File: config.mk
export PLATFORM = asap7
export DESIGN_NAME = pe_issue_ctrl_flat
export DESIGN_NICKNAME = d
export VERILOG_FILES = /design/src/rtl/pe_issue_ctrl_if.sv /design/src/rtl/pe_issue_ctrl.sv /design/src/flat_wrapper.sv
export SDC_FILE = /design/constraint.sdc
export NUM_CORES = 1
export LEC_CHECK = 0
export BUFFER_PORTS_ARGS = -buffer_cell BUFx4_ASAP7_75t_R
export CAP_MARGIN = 10
export CORE_UTILIZATION = 53
export CORNER = TC
export DETAILED_ROUTE_END_ITERATION = 6
export PLACE_DENSITY = 0.78
export SYNTH_ARGS = -nofsm -noshare
export SYNTH_HDL_FRONTEND = slang
export SYNTH_SLANG_ARGS = --single-unit
File: constraint.sdc
# times in ps, capacitances in fF
create_clock -name clk -period 230 [get_ports clk]
set_clock_uncertainty 15 [all_clocks]
set_input_delay 23 -clock clk [delete_from_list [all_inputs] [get_ports clk]]
set_output_delay 23 -clock clk [all_outputs]
set_load 2 [all_outputs]
File: src/rtl/pe_issue_ctrl_if.sv
// Command, PE and response channels of the pe_issue_ctrl scheduler.
// Ports: cmd_* (requester -> FIFO), pe_* (scheduler <-> PE), rsp_* (scheduler -> requester).
// slave = scheduler side, master = environment side (requester plus PE).
interface pe_issue_ctrl_if;
  // command channel
  logic        cmd_valid;
  logic        cmd_ready;
  logic [7:0]  cmd_a;
  logic [7:0]  cmd_b;
  logic [7:0]  cmd_c;
  logic [1:0]  cmd_op;
  // PE channel
  logic [7:0]  pe_a;
  logic [7:0]  pe_b;
  logic [7:0]  pe_c;
  logic [1:0]  pe_op;
  logic        pe_en;
  logic [15:0] pe_result;
  logic        pe_done;
  // response channel
  logic        rsp_valid;
  logic        rsp_ready;
  logic [15:0] rsp_result;
  logic        rsp_err;

  modport slave (
    input  cmd_valid, cmd_a, cmd_b, cmd_c, cmd_op, pe_result, pe_done, rsp_ready,
    output cmd_ready, pe_a, pe_b, pe_c, pe_op, pe_en, rsp_valid, rsp_result, rsp_err
  );

  modport master (
    output cmd_valid, cmd_a, cmd_b, cmd_c, cmd_op, pe_result, pe_done, rsp_ready,
    input  cmd_ready, pe_a, pe_b, pe_c, pe_op, pe_en, rsp_valid, rsp_result, rsp_err
  );
endinterface

File: src/rtl/pe_issue_ctrl.sv
// Purpose: queue PE commands in a DEPTH-entry FIFO and issue them one at a time
//   as a one-cycle pe_en pulse, then return the captured PE result on rsp_*.
// Latency: accept in cycle 0 -> pe_en in cycle 2 -> rsp_valid one cycle after pe_done.
// Backpressure: cmd_ready drops at level==DEPTH; a stalled response blocks further
//   issue while the FIFO keeps accepting until full.
// Ports: clk, rst (async active-high); io (pe_issue_ctrl_if.slave) carrying the
//   cmd/pe/rsp channels; level = FIFO occupancy; busy = FSM active or FIFO non-empty.
// Optional: define PE_ISSUE_TIMEOUT_EN to abort a WAIT lasting TIMEOUT cycles with
//   rsp_err=1 and rsp_result=0; otherwise WAIT is unbounded and rsp_err is tied 0.
module pe_issue_ctrl #(
  parameter int DEPTH   = 4,
  parameter int TIMEOUT = 16
) (
  input  logic                 clk,
  input  logic                 rst,
  pe_issue_ctrl_if.slave       io,
  output logic [$clog2(DEPTH):0] level,
  output logic                 busy
);
  localparam int AW = $clog2(DEPTH);
  localparam int LW = AW + 1;

  if (DEPTH < 2 || (DEPTH & (DEPTH - 1)) != 0 || TIMEOUT < 1) begin : g_param_check
    $error("pe_issue_ctrl: DEPTH must be a power of 2 >= 2 and TIMEOUT >= 1");
  end

  typedef struct packed {
    logic [1:0] op;
    logic [7:0] c;
    logic [7:0] b;
    logic [7:0] a;
  } cmd_t;

  typedef enum logic [1:0] {IDLE, ISSUE, WAIT, RESP} state_t;

  cmd_t            mem_q [DEPTH];
  logic [AW-1:0]   wr_ptr_q, rd_ptr_q;
  logic [LW-1:0]   level_q, level_d;
  state_t          state_q;
  logic [7:0]      pe_a_q, pe_b_q, pe_c_q;
  logic [1:0]      pe_op_q;
  logic            pe_en_q;
  logic            rsp_valid_q;
  logic [15:0]     rsp_result_q;
  logic            cmd_ready;
  logic            push, pop;
  cmd_t            cmd_in, head;

`ifdef PE_ISSUE_TIMEOUT_EN
  localparam int CW = $clog2(TIMEOUT + 1);
  logic [CW-1:0]   tmo_cnt_q;
  logic            rsp_err_q;
`endif

  // Ready is derived from the registered level only; a pop in the same cycle
  // does not open a slot for a push (no bypass).
  assign cmd_ready = (level_q != LW'(DEPTH));
  assign push      = io.cmd_valid && cmd_ready;
  // The FIFO is only popped on the IDLE -> ISSUE transition.
  assign pop       = (state_q == IDLE) && (level_q != '0);

  assign cmd_in = '{op: io.cmd_op, c: io.cmd_c, b: io.cmd_b, a: io.cmd_a};
  assign head   = mem_q[rd_ptr_q];

  always_comb begin
    level_d = level_q;
    case ({push, pop})
      2'b10:   level_d = level_q + 1'b1;
      2'b01:   level_d = level_q - 1'b1;
      default: level_d = level_q;
    endcase
  end

  // Storage needs no reset: entries are only read below the valid level.
  always_ff @(posedge clk) begin
    if (push) mem_q[wr_ptr_q] <= cmd_in;
  end

  // Pointers are AW bits wide, so wrap modulo DEPTH falls out of the overflow.
  always_ff @(posedge clk or posedge rst) begin
    if (rst) begin
      wr_ptr_q <= '0;
      rd_ptr_q <= '0;
      level_q  <= '0;
    end else begin
      if (push) wr_ptr_q <= wr_ptr_q + 1'b1;
      if (pop)  rd_ptr_q <= rd_ptr_q + 1'b1;
      level_q <= level_d;
    end
  end

  always_ff @(posedge clk or posedge rst) begin
    if (rst) begin
      state_q      <= IDLE;
      pe_a_q       <= '0;
      pe_b_q       <= '0;
      pe_c_q       <= '0;
      pe_op_q      <= '0;
      pe_en_q      <= 1'b0;
      rsp_valid_q  <= 1'b0;
      rsp_result_q <= '0;
`ifdef PE_ISSUE_TIMEOUT_EN
      rsp_err_q    <= 1'b0;
      tmo_cnt_q    <= '0;
`endif
    end else begin
      case (state_q)
        IDLE: begin
          if (pop) begin
            pe_a_q  <= head.a;
            pe_b_q  <= head.b;
            pe_c_q  <= head.c;
            pe_op_q <= head.op;
            pe_en_q <= 1'b1;
            state_q <= ISSUE;
          end
        end
        ISSUE: begin
          pe_en_q <= 1'b0;
          state_q <= WAIT;
`ifdef PE_ISSUE_TIMEOUT_EN
          tmo_cnt_q <= '0;
`endif
        end
        WAIT: begin
          // A done arriving on the expiry cycle still yields a normal response.
          if (io.pe_done) begin
            rsp_result_q <= io.pe_result;
            rsp_valid_q  <= 1'b1;
            state_q      <= RESP;
`ifdef PE_ISSUE_TIMEOUT_EN
            rsp_err_q    <= 1'b0;
          end else if (tmo_cnt_q == CW'(TIMEOUT - 1)) begin
            // This is the TIMEOUT-th WAIT cycle without a done.
            rsp_result_q <= '0;
            rsp_err_q    <= 1'b1;
            rsp_valid_q  <= 1'b1;
            state_q      <= RESP;
          end else begin
            tmo_cnt_q    <= tmo_cnt_q + 1'b1;
`endif
          end
        end
        RESP: begin
          if (rsp_valid_q && io.rsp_ready) begin
            rsp_valid_q <= 1'b0;
            state_q     <= IDLE;
          end
        end
        default: state_q <= IDLE;
      endcase
    end
  end

  assign io.cmd_ready  = cmd_ready;
  assign io.pe_a       = pe_a_q;
  assign io.pe_b       = pe_b_q;
  assign io.pe_c       = pe_c_q;
  assign io.pe_op      = pe_op_q;
  assign io.pe_en      = pe_en_q;
  assign io.rsp_valid  = rsp_valid_q;
  assign io.rsp_result = rsp_result_q;
`ifdef PE_ISSUE_TIMEOUT_EN
  assign io.rsp_err    = rsp_err_q;
`else
  assign io.rsp_err    = 1'b0;
`endif

  assign level = level_q;
  assign busy  = (state_q != IDLE) || (level_q != '0);
endmodule
File: src/flat_wrapper.sv
// flat-port wrapper written by rule: the top's interface ports become plain ports
module pe_issue_ctrl_flat 
#(
  parameter int DEPTH   = 4,
  parameter int TIMEOUT = 16
)
  (clk, rst, level, busy, io_cmd_valid, io_cmd_a, io_cmd_b, io_cmd_c, io_cmd_op, io_pe_result, io_pe_done, io_rsp_ready, io_cmd_ready, io_pe_a, io_pe_b, io_pe_c, io_pe_op, io_pe_en, io_rsp_valid, io_rsp_result, io_rsp_err);
  pe_issue_ctrl_if io_i ();
  input  logic clk;
  input  logic rst;
  output logic [$clog2(DEPTH):0] level;
  output logic busy;
  input wire logic [$bits(io_i.cmd_valid)-1:0] io_cmd_valid;
  input wire logic [$bits(io_i.cmd_a)-1:0] io_cmd_a;
  input wire logic [$bits(io_i.cmd_b)-1:0] io_cmd_b;
  input wire logic [$bits(io_i.cmd_c)-1:0] io_cmd_c;
  input wire logic [$bits(io_i.cmd_op)-1:0] io_cmd_op;
  input wire logic [$bits(io_i.pe_result)-1:0] io_pe_result;
  input wire logic [$bits(io_i.pe_done)-1:0] io_pe_done;
  input wire logic [$bits(io_i.rsp_ready)-1:0] io_rsp_ready;
  output wire logic [$bits(io_i.cmd_ready)-1:0] io_cmd_ready;
  output wire logic [$bits(io_i.pe_a)-1:0] io_pe_a;
  output wire logic [$bits(io_i.pe_b)-1:0] io_pe_b;
  output wire logic [$bits(io_i.pe_c)-1:0] io_pe_c;
  output wire logic [$bits(io_i.pe_op)-1:0] io_pe_op;
  output wire logic [$bits(io_i.pe_en)-1:0] io_pe_en;
  output wire logic [$bits(io_i.rsp_valid)-1:0] io_rsp_valid;
  output wire logic [$bits(io_i.rsp_result)-1:0] io_rsp_result;
  output wire logic [$bits(io_i.rsp_err)-1:0] io_rsp_err;
  assign io_i.cmd_valid = io_cmd_valid;
  assign io_i.cmd_a = io_cmd_a;
  assign io_i.cmd_b = io_cmd_b;
  assign io_i.cmd_c = io_cmd_c;
  assign io_i.cmd_op = io_cmd_op;
  assign io_i.pe_result = io_pe_result;
  assign io_i.pe_done = io_pe_done;
  assign io_i.rsp_ready = io_rsp_ready;
  assign io_cmd_ready = io_i.cmd_ready;
  assign io_pe_a = io_i.pe_a;
  assign io_pe_b = io_i.pe_b;
  assign io_pe_c = io_i.pe_c;
  assign io_pe_op = io_i.pe_op;
  assign io_pe_en = io_i.pe_en;
  assign io_rsp_valid = io_i.rsp_valid;
  assign io_rsp_result = io_i.rsp_result;
  assign io_rsp_err = io_i.rsp_err;
  pe_issue_ctrl #(.DEPTH(DEPTH), .TIMEOUT(TIMEOUT)) u_core (.clk(clk), .rst(rst), .io(io_i), .level(level), .busy(busy));
endmodule
==> results.json, run 1 <==
{
  "cts_num_sinks": 157,
  "cp_common_cell": "BUFx6f",
  "overflow": 0,
  "fp.dieW_um": 16.00,
  "syn_area_um2": 103.9,
  "hold_path_depth": 5,
  "crit_arrival_ps": 336,
  "rsz0062_at_grt": "true",
  "port_buffers": 95,
  "grt_max_degree": 22,
  "fmax_ghz": 3.578,
  "hold_path.class": "primary input to register",
  "clock_latency_ps": 87,
  "synthFlopType": "DFFHQNx1",
  "slowest_stage": "DFFASRHQNx1",
  "max-vdd-ir-drop_mv": 11.06,
  "slew_viol_final": 0,
  "ys_seq_elements": 157,
  "outcome": "complete, but fails checks",
  "hold_path_end": "u_core.io.rsp_result[3]",
  "cts_buffers": 17,
  "viasPerCell": 6.732,
  "synth_top_area_share": 0.2918,
  "rr_startpoint": "u_core.level[0]",
  "htreeDepth": 4,
  "cp-end-kind": "register",
  "ios": 97,
  "fin_ws_ps": -49.46,
  "p_leak_nw": 135.4,
  "setup_viol": 141,
  "slowest_delay_ps": 68,
  "finalNetCount": 1205,
  "clock_path_buffers": 2,
  "root_buffer": "BUFx4",
  "synth.most_common_cell": "INVx1",
  "synthDistinctLibCells": 26,
  "diodes": 0,
  "power_mw": 5.353,
  "critical_path.cell_chain": "BUFx3, NAND2x2, BUFx6f, OA211x2, BUFx6f, AND3x1, AO21x1",
  "worst-path-max-fanout": 6,
  "yosys_warnings": 1,
  "yosys-top-cells-count": "INVx1 (134), DFFHQNx1 (104), AO21x1 (67)",
  "dieArea_um2": 256.1,
  "layout_min_cycle_time_ps": 279.5,
  "synth-seq-area-share": 0.4852,
  "clkTransAtPathRegs_ps": 16,
  "core_um2": 191.8,
  "synthCells": 787,
  "route.detailed.drc": 0,
  "chipHeight_um": 16.00,
  "drv_cap": 0,
  "avgRoutedWirePerCell_um": 2.028,
  "ys_top_cells_by_area": "DFFHQNx1 (29%), DFFASRHQNx1 (19%), OA211x2 (6.5%)",
  "reg2reg_to": "u_core.mem_q[2][4]",
  "synthArstFlopShare": 0.3376,
  "dr_total_vias": 8570,
  "synth_area_leader_cell": "DFFHQNx1",
  "tightestPinTransition_ps": 90.34,
  "dr.pass1.iters": 4,
  "violations": "negative setup slack",
  "crit_type": "register to register",
  "std_cell_rows": 51,
  "grt_usage": 0.1122,
  "hold_viol_final": 0,
  "drive_above_1_share": 0.5260,
  "finalWirelength_um": 2582,
  "ant_nets": 0,
  "grt_pass1_vias": 7706,
  "rrSetupSlack_ps": -49,
  "min_period_over_period": 1.215,
  "initial_utilization": 0.5416,
  "avgSynthCellArea_um2": 0.1320,
  "start_kind": "register",
  "power_density_nw_per_um2": 36040,
  "place_congestion": 0.5392,
  "cts_tree": "done",
  "dr.first_iter.drc_count": 243,
  "hp-start": "io_pe_result[3]",
  "syn_to_final_growth_pct": 42.93,
  "whs_ps": 3.541,
  "max_slew_margin": 0.7177,
  "ff2ff_path_depth": 7,
  "grt_pass1_wl_um": 3739,
  "required_ps": 286,
  "dp_hpwl_um": 1404
}
## sequential cells by signal, indices dropped and copies added (netlist names)
| name | count |
|---|---|
| u_core.wr_ptr_q | 2 |
| u_core.io.pe_c | 8 |
| u_core.io.pe_en | 1 |
| u_core.io.pe_b | 8 |
| u_core.io.pe_a | 8 |
| u_core.io.rsp_result | 16 |
| u_core.io.pe_op | 2 |
| u_core.io.rsp_valid | 1 |
| u_core.state_q | 2 |
| u_core.rd_ptr_q | 2 |
| u_core.level | 3 |
| u_core.mem_q | 104 |
## kinds of logic after synthesis
family	count (synthesis)	share of synthesized area
xor gates and xnor gates	5	0.007717
and+or+nand+nor	223	0.1901
AOI/OAI and AO/OA	212	0.2071
buffers and inverters	188	0.1090
other	2	0.0008419
DFF	157	0.4852
## power breakdown
part	switching, mW	internal, mW
Clock	0.319	0.449
Combinational	1.19	1.60
Sequential	0.271	1.53
## placed cells by master (no fill, tap or decap), types with 2 or more instances in the layout
master	n
DFFASRHQNx1	53
INVx1	125
BUFx12f	13
AO21x2	40
OA211x2	59
NAND2x1	53
BUFx3	54
OA21x2	46
BUFx8	2
INVx3	7
BUFx10	18
BUFx4f	23
AND3x1	53
BUFx2	138
OR4x1	2
INVx4	2
XNOR2x2	5
AO21x1	67
AND4x1	2
DFFHQNx1	104
NAND2x2	6
INVx6	2
NOR2x2	43
OR2x2	17
BUFx6f	56
TIEHIx1	53
AND2x2	2
INVx2	5
OR3x1	30
BUFx4	73
NOR2x1	11
## cell type report
| class | count | area (um2) |
|---|---|---|
| Sequential cell | 157 | 50.42 |
| Multi-Input combinational cell | 441 | 45.14 |
| Fill cell | 737 | 43.32 |
| Timing Repair Buffer | 352 | 36.03 |
| Inverter | 135 | 6.138 |
| Clock buffer | 26 | 4.928 |
| Tap cell | 102 | 2.974 |
| Tie cell | 54 | 2.362 |
| Clock inverter | 6 | 0.5395 |
## worst max-delay path by stage
stage	depth (start not counted)	slack, ps	from	endpoint
global route	5	-56	u_core.level[2]	level[2]
finish	7	-49	u_core.level[0]	u_core.mem_q[2][4]
detailed placement	5	-19	u_core.level[0]	u_core.mem_q[1][11]
CTS	5	-58	u_core.state_q[1]	busy
global placement	5	-13	u_core.level[0]	u_core.mem_q[1][1]
floorplan	6	-16	u_core.level[0]	u_core.mem_q[1][10]
## per-layer routing
metal / vias up / GRT usage / routed length [um] / part of all wire
M1: 3236 / - / - / -
M2: 4610 / 0.2504 / 868 / 0.34
M3: 635 / 0.2352 / 1346 / 0.52
M4: 89 / 0.02556 / 290 / 0.11
M5: 0 / 0.03375 / 76 / 0.029
M6: 0 / 0 / 0 / 0
M7: - / 0 / 0 / 0
## stage by stage
stage | TNS [ps] | area, um2 | setup slack [ps] | utilization | std cells
after detailed placement | -1367 | 122.1 | -18.82 | 0.6366 | 1038
after global routing | -5951 | 148.5 | -55.52 | 0.7742 | 1273
after floorplan | -1328 | 109.7 | -16.19 | - | 839
final | -5314 | 148.5 | -49.46 | 0.7742 | 1273
after CTS | -4163 | 142.5 | -57.60 | 0.7430 | 1228
after global placement | -954.9 | 122.1 | -12.78 | 0.6366 | 1038
## worst max-delay path: cells and delay by family (launching register included)
| family | cells | cell delay [ps] |
|---|---|---|
| AOI/OAI and AO/OA | 2 | 62 |
| and+or+nand+nor | 2 | 41 |
| DFF | 1 | 68 |
| buffers and inverters | 3 | 77 |
## what timing repair did
item / CTS / global route
pin swaps: 23 / 40
hold endpoints to repair: 180 / 13
gates resized for setup: 73 / 57
setup buffers: 22 / 28
hold buffers: 122 / 13
cloned: 14 / 7
endpoints found under the setup margin: 140 / 186
(Power assumes the default switching activity.)
==> run 2: changes to the inputs <==
--- a/config.mk
+++ b/config.mk
@@ -11,6 +11,7 @@
 export CORNER = TC
 export DETAILED_ROUTE_END_ITERATION = 6
 export PLACE_DENSITY = 0.78
+export SKIP_CTS_REPAIR_TIMING = 1
 export SYNTH_ARGS = -nofsm -noshare
 export SYNTH_HDL_FRONTEND = slang
 export SYNTH_SLANG_ARGS = --single-unit
==> results.json, run 2 (synthesized netlist as in run 1, its figures left out) <==
{
  "route.detailed.drc": 0,
  "grt_max_degree": 28,
  "ant_nets": 0,
  "max-vdd-ir-drop_mv": 10.62,
  "dp_hpwl_um": 1404,
  "final_cell_mix": "BUFx2 (141), INVx1 (127), DFFHQNx1 (104)",
  "cp-end-kind": "output pin",
  "root_buffer": "BUFx4",
  "dr.pass1.iters": 4,
  "syn_to_final_growth_pct": 39.19,
  "htreeDepth": 4,
  "clkPwrFrac": 0.149,
  "violations": "negative setup slack",
  "cts_tree": "done",
  "grt_usage": 0.09397,
  "p_int_mw": 3.434,
  "place_congestion": 0.5392,
  "placed_area_um2": 122.1,
  "clock_path_buffers": 2,
  "grt_pass1_wl_um": 3154,
  "clock_latency_ps": 85,
  "port_buffers": 95,
  "regMostFlops": "u_core.mem_q",
  "slew_viol_final": 0,
  "hold_viol_final": 0,
  "rsz0062_at_grt": "true",
  "viasPerCell": 6.534,
  "switchingPower_mw": 1.698,
  "dieArea_um2": 256.1,
  "largest_register_ffs": 104,
  "overflow": 0,
  "p_sw_frac": 0.3308,
  "power_density_nw_per_um2": 35480,
  "cts_buffers": 17,
  "grt_pass1_vias": 6678,
  "fin_ws_ps": -51.16,
  "ios": 97,
  "diodes": 0,
  "core_um2": 191.8,
  "fillers": 810,
  "min_period_over_period": 1.222,
  "p_comb_frac": 0.501,
  "required_ps": 192,
  "max_slew_margin": 0.7253,
  "fp.dieW_um": 16.00,
  "drive_above_1_share": 0.5109,
  "worst-path-max-fanout": 3,
  "final_area_um2": 144.6,
  "std_cell_rows": 51,
  "power_mw": 5.132,
  "chipHeight_um": 16.00,
  "fmax_ghz": 3.557,
  "finalNetCount": 1179,
  "p_seq_frac": 0.350,
  "whs_ps": 7.459,
  "drv_cap": 0,
  "crit_type": "register to output pin",
  "outcome": "complete, but fails checks",
  "avgRoutedWirePerCell_um": 1.893,
  "crit_arrival_ps": 243,
  "dr.first_iter.drc_count": 157,
  "cts_num_sinks": 157,
  "finalWirelength_um": 2361,
  "tightestPinTransition_ps": 87.90,
  "setup_viol": 142,
  "layout_min_cycle_time_ps": 281.2,
  "place_ws_ps": -18.82,
  "clkTransAtPathRegs_ps": 17,
  "p_leak_nw": 130.0,
  "layout_commonest_cell": "BUFx2",
  "initial_utilization": 0.5416,
  "start_kind": "register",
  "hold_path.class": "primary input to register",
  "dr_total_vias": 8148
}
run 2: changes by cell type in the layout (fill, tap and decap cells not counted):
cell and delta:
INVx3 -2, BUFx4 +4, BUFx12f -5, BUFx4f -7, BUFx6f -5, BUFx3 -15
NOR2x1 +3, BUFx2 +3, INVx1 +2, NOR2x2 -3, OA211x2 -1
run 2: area by class of cell:
type	instances	area, um2	share of cell area
clock inverters	6	0.5395	0.003730
clock buffers	26	4.928	0.03407
tie cells	54	2.362	0.01633
repair buffers	327	32.48	0.2246
multi-input cells	440	44.85	0.3101
flip-flops and latches	157	50.42	0.3486
well taps	102	2.974	0.02056
inverters	135	6.080	0.04204
run 2: worst paths after layout:
check	cells after the start	slack [ps]	startpoint	end
max	4	-51	u_core.level[0]	busy
min	5	7	io_cmd_c[7]	u_core.mem_q[0][23]
max reg2reg	7	-48	u_core.level[0]	u_core.io.pe_a[5]
min reg2reg	2	51	u_core.mem_q[2][25]	u_core.mem_q[2][25]
max in group asynchronous	6	137	rst	u_core.io.pe_c[4]
min in group asynchronous	6	9	rst	u_core.state_q[0]
run 2: stage by stage:
stage / utilization / instances / TNS, ps
floorplan: - / 839 / -1328
global placement: 0.6366 / 1038 / -954.9
detailed placement: 0.6366 / 1038 / -1367
CTS: 0.6651 / 1070 / -1982
global route: 0.7539 / 1247 / -5182
finish: 0.7539 / 1247 / -4474
run 2: power by group through the flow:
| stage | Clock (mW) | Combinational [mW] | Sequential, mW |
|---|---|---|---|
| CTS | 0.766 | 2.25 | 1.79 |
| global placement | 0 | 2.22 | 1.81 |
| floorplan | 0 | 1.81 | 1.80 |
| global route | 0.796 | 2.67 | 1.82 |
| finish | 0.765 | 2.57 | 1.80 |
| detailed placement | 0 | 2.24 | 1.81 |
run 2: worst max-delay path: stages (launching register included):
cell and delay, ps:
DFFASRHQNx1 75, AND3x4 39, BUFx6f 18, NAND2x2 9, BUFx6f 17
run 2: routing by layer:
metal	global-route usage	wire length, um
M2	0.2163	840
M3	0.1847	1219
M4	0.02631	232
M5	0.03265	70
M6	0	0
M7	0	0
==> run 3: changes to the inputs <==
--- a/config.mk
+++ b/config.mk
@@ -11,6 +11,7 @@
 export CORNER = TC
 export DETAILED_ROUTE_END_ITERATION = 6
 export PLACE_DENSITY = 0.78
+export RECOVER_POWER = 100
 export SKIP_CTS_REPAIR_TIMING = 1
 export SYNTH_ARGS = -nofsm -noshare
 export SYNTH_HDL_FRONTEND = slang
==> results.json, run 3 (synthesized netlist as in run 1, its figures left out) <==
{
  "crit_type": "register to output pin",
  "cts_buffers": 17,
  "grt_max_degree": 28,
  "max_slew_margin": 0.7149,
  "cts_tree": "done",
  "grt_pass1_vias": 6678,
  "cts_num_sinks": 157,
  "layout_commonest_cell": "BUFx2",
  "grt_pass1_wl_um": 3154,
  "grt_usage": 0.09397,
  "required_ps": 192,
  "viasPerCell": 6.528,
  "fmax_ghz": 3.557,
  "instances_no_fill": 1247,
  "overflow": 0,
  "critical_path.cell_chain": "AND3x4, BUFx6f, NAND2x2, BUFx6f",
  "avgRoutedWirePerCell_um": 1.894,
  "dieArea_um2": 256.1,
  "dr_total_vias": 8141,
  "largest_register_ffs": 104,
  "placedCellCount": 1038,
  "std_cell_rows": 51,
  "violations": "negative setup slack",
  "syn_to_final_growth_pct": 38.99,
  "start_kind": "register",
  "setup_viol": 155,
  "chipHeight_um": 16.00,
  "hold_viol_final": 0,
  "multi_input_area_um2": 44.85,
  "cp-end-kind": "output pin",
  "root_buffer": "BUFx4",
  "layout_min_cycle_time_ps": 281.1,
  "critPathBufInv": 2,
  "clock_latency_ps": 85,
  "fin_ws_ps": -51.13,
  "place_congestion": 0.5392,
  "final_cell_mix": "BUFx2 (145), INVx1 (128), DFFHQNx1 (104)",
  "drive_above_1_share": 0.5100,
  "wl_m3_um": 1223,
  "finalWirelength_um": 2362,
  "slowest_delay_ps": 75,
  "crit_family": "flip-flops",
  "fillers": 816,
  "crit_arrival_ps": 243,
  "diodes": 0,
  "power_mw": 5.126,
  "outcome": "complete, but fails checks",
  "fp.dieW_um": 16.00,
  "max-vdd-ir-drop_mv": 10.62,
  "p_leak_nw": 129.6,
  "finalNetCount": 1179,
  "clkTransAtPathRegs_ps": 17,
  "dr.first_iter.drc_count": 175,
  "slew_viol_final": 0,
  "power_density_nw_per_um2": 35490,
  "ios": 97,
  "slowest_stage": "DFFASRHQNx1",
  "min_period_over_period": 1.222,
  "wl_m4_um": 232,
  "seqCellArea_um2": 50.42,
  "drv_cap": 0,
  "core_um2": 191.8,
  "port_buffers": 95,
  "rsz0062_at_grt": "true",
  "tightestPinTransition_ps": 91.24,
  "worst-path-max-fanout": 3,
  "ant_nets": 0,
  "place_ws_ps": -18.82,
  "hold_path.class": "primary input to register",
  "cp_common_cell": "BUFx6f",
  "m2_length_um": 836,
  "regMostFlops": "u_core.mem_q",
  "route.detailed.drc": 0,
  "initial_utilization": 0.5416,
  "htreeDepth": 4,
  "dp_hpwl_um": 1404,
  "clock_path_buffers": 2,
  "dr.pass1.iters": 4
}
run 3: worst min-delay path: stages:
cell	delay, ps
BUFx2	15
BUFx2	17
BUFx4	24
BUFx2	21
AO21x1	21
run 3: final timing paths:
path / end / cells after the start / slack, ps / startpoint
max: busy / 4 / -51 / u_core.level[0]
min in group asynchronous: u_core.state_q[0] / 6 / 29 / rst
min: u_core.mem_q[0][23] / 5 / 7 / io_cmd_c[7]
min reg2reg: u_core.mem_q[2][1] / 2 / 51 / u_core.mem_q[2][1]
max in group asynchronous: u_core.io.pe_b[4] / 6 / 129 / rst
max reg2reg: u_core.io.pe_a[5] / 7 / -48 / u_core.level[0]
run 3: per-stage QoR:
step             util  TNS [ps]  hold WS [ps]  cell area (um2)
6_report       0.7529     -4635         7.471            144.4
5_1_grt        0.7529     -5413         2.958            144.4
4_1_cts        0.6651     -1982        -52.24            127.6
3_5_place_dp   0.6366     -1367         39.55            122.1
3_3_place_gp   0.6366    -954.9         39.45            122.1
2_1_floorplan       -     -1328         16.20            109.7
run 3: where the power goes:
part           internal, mW  total (mW)  switching (mW)
clock                 0.449       0.764           0.315
combinational          1.45        2.57            1.11
sequential             1.53        1.80           0.266
run 3: cell type report:
type,count,share of cell area
Sequential cell,157,0.3491
Multi-Input combinational cell,440,0.3105
Timing Repair Buffer,327,0.2237
Inverter,135,0.04189
Clock buffer,26,0.03412
Tap cell,102,0.02059
Tie cell,54,0.01635
Clock inverter,6,0.003735
run 3: layer usage:
metal	track usage	vias up	share of wire
M7	0	-	0
M6	0	0	0
M5	0.03265	0	0.030
M4	0.02631	82	0.098
M3	0.1847	484	0.52
M2	0.2163	4394	0.35
M1	-	3181	-
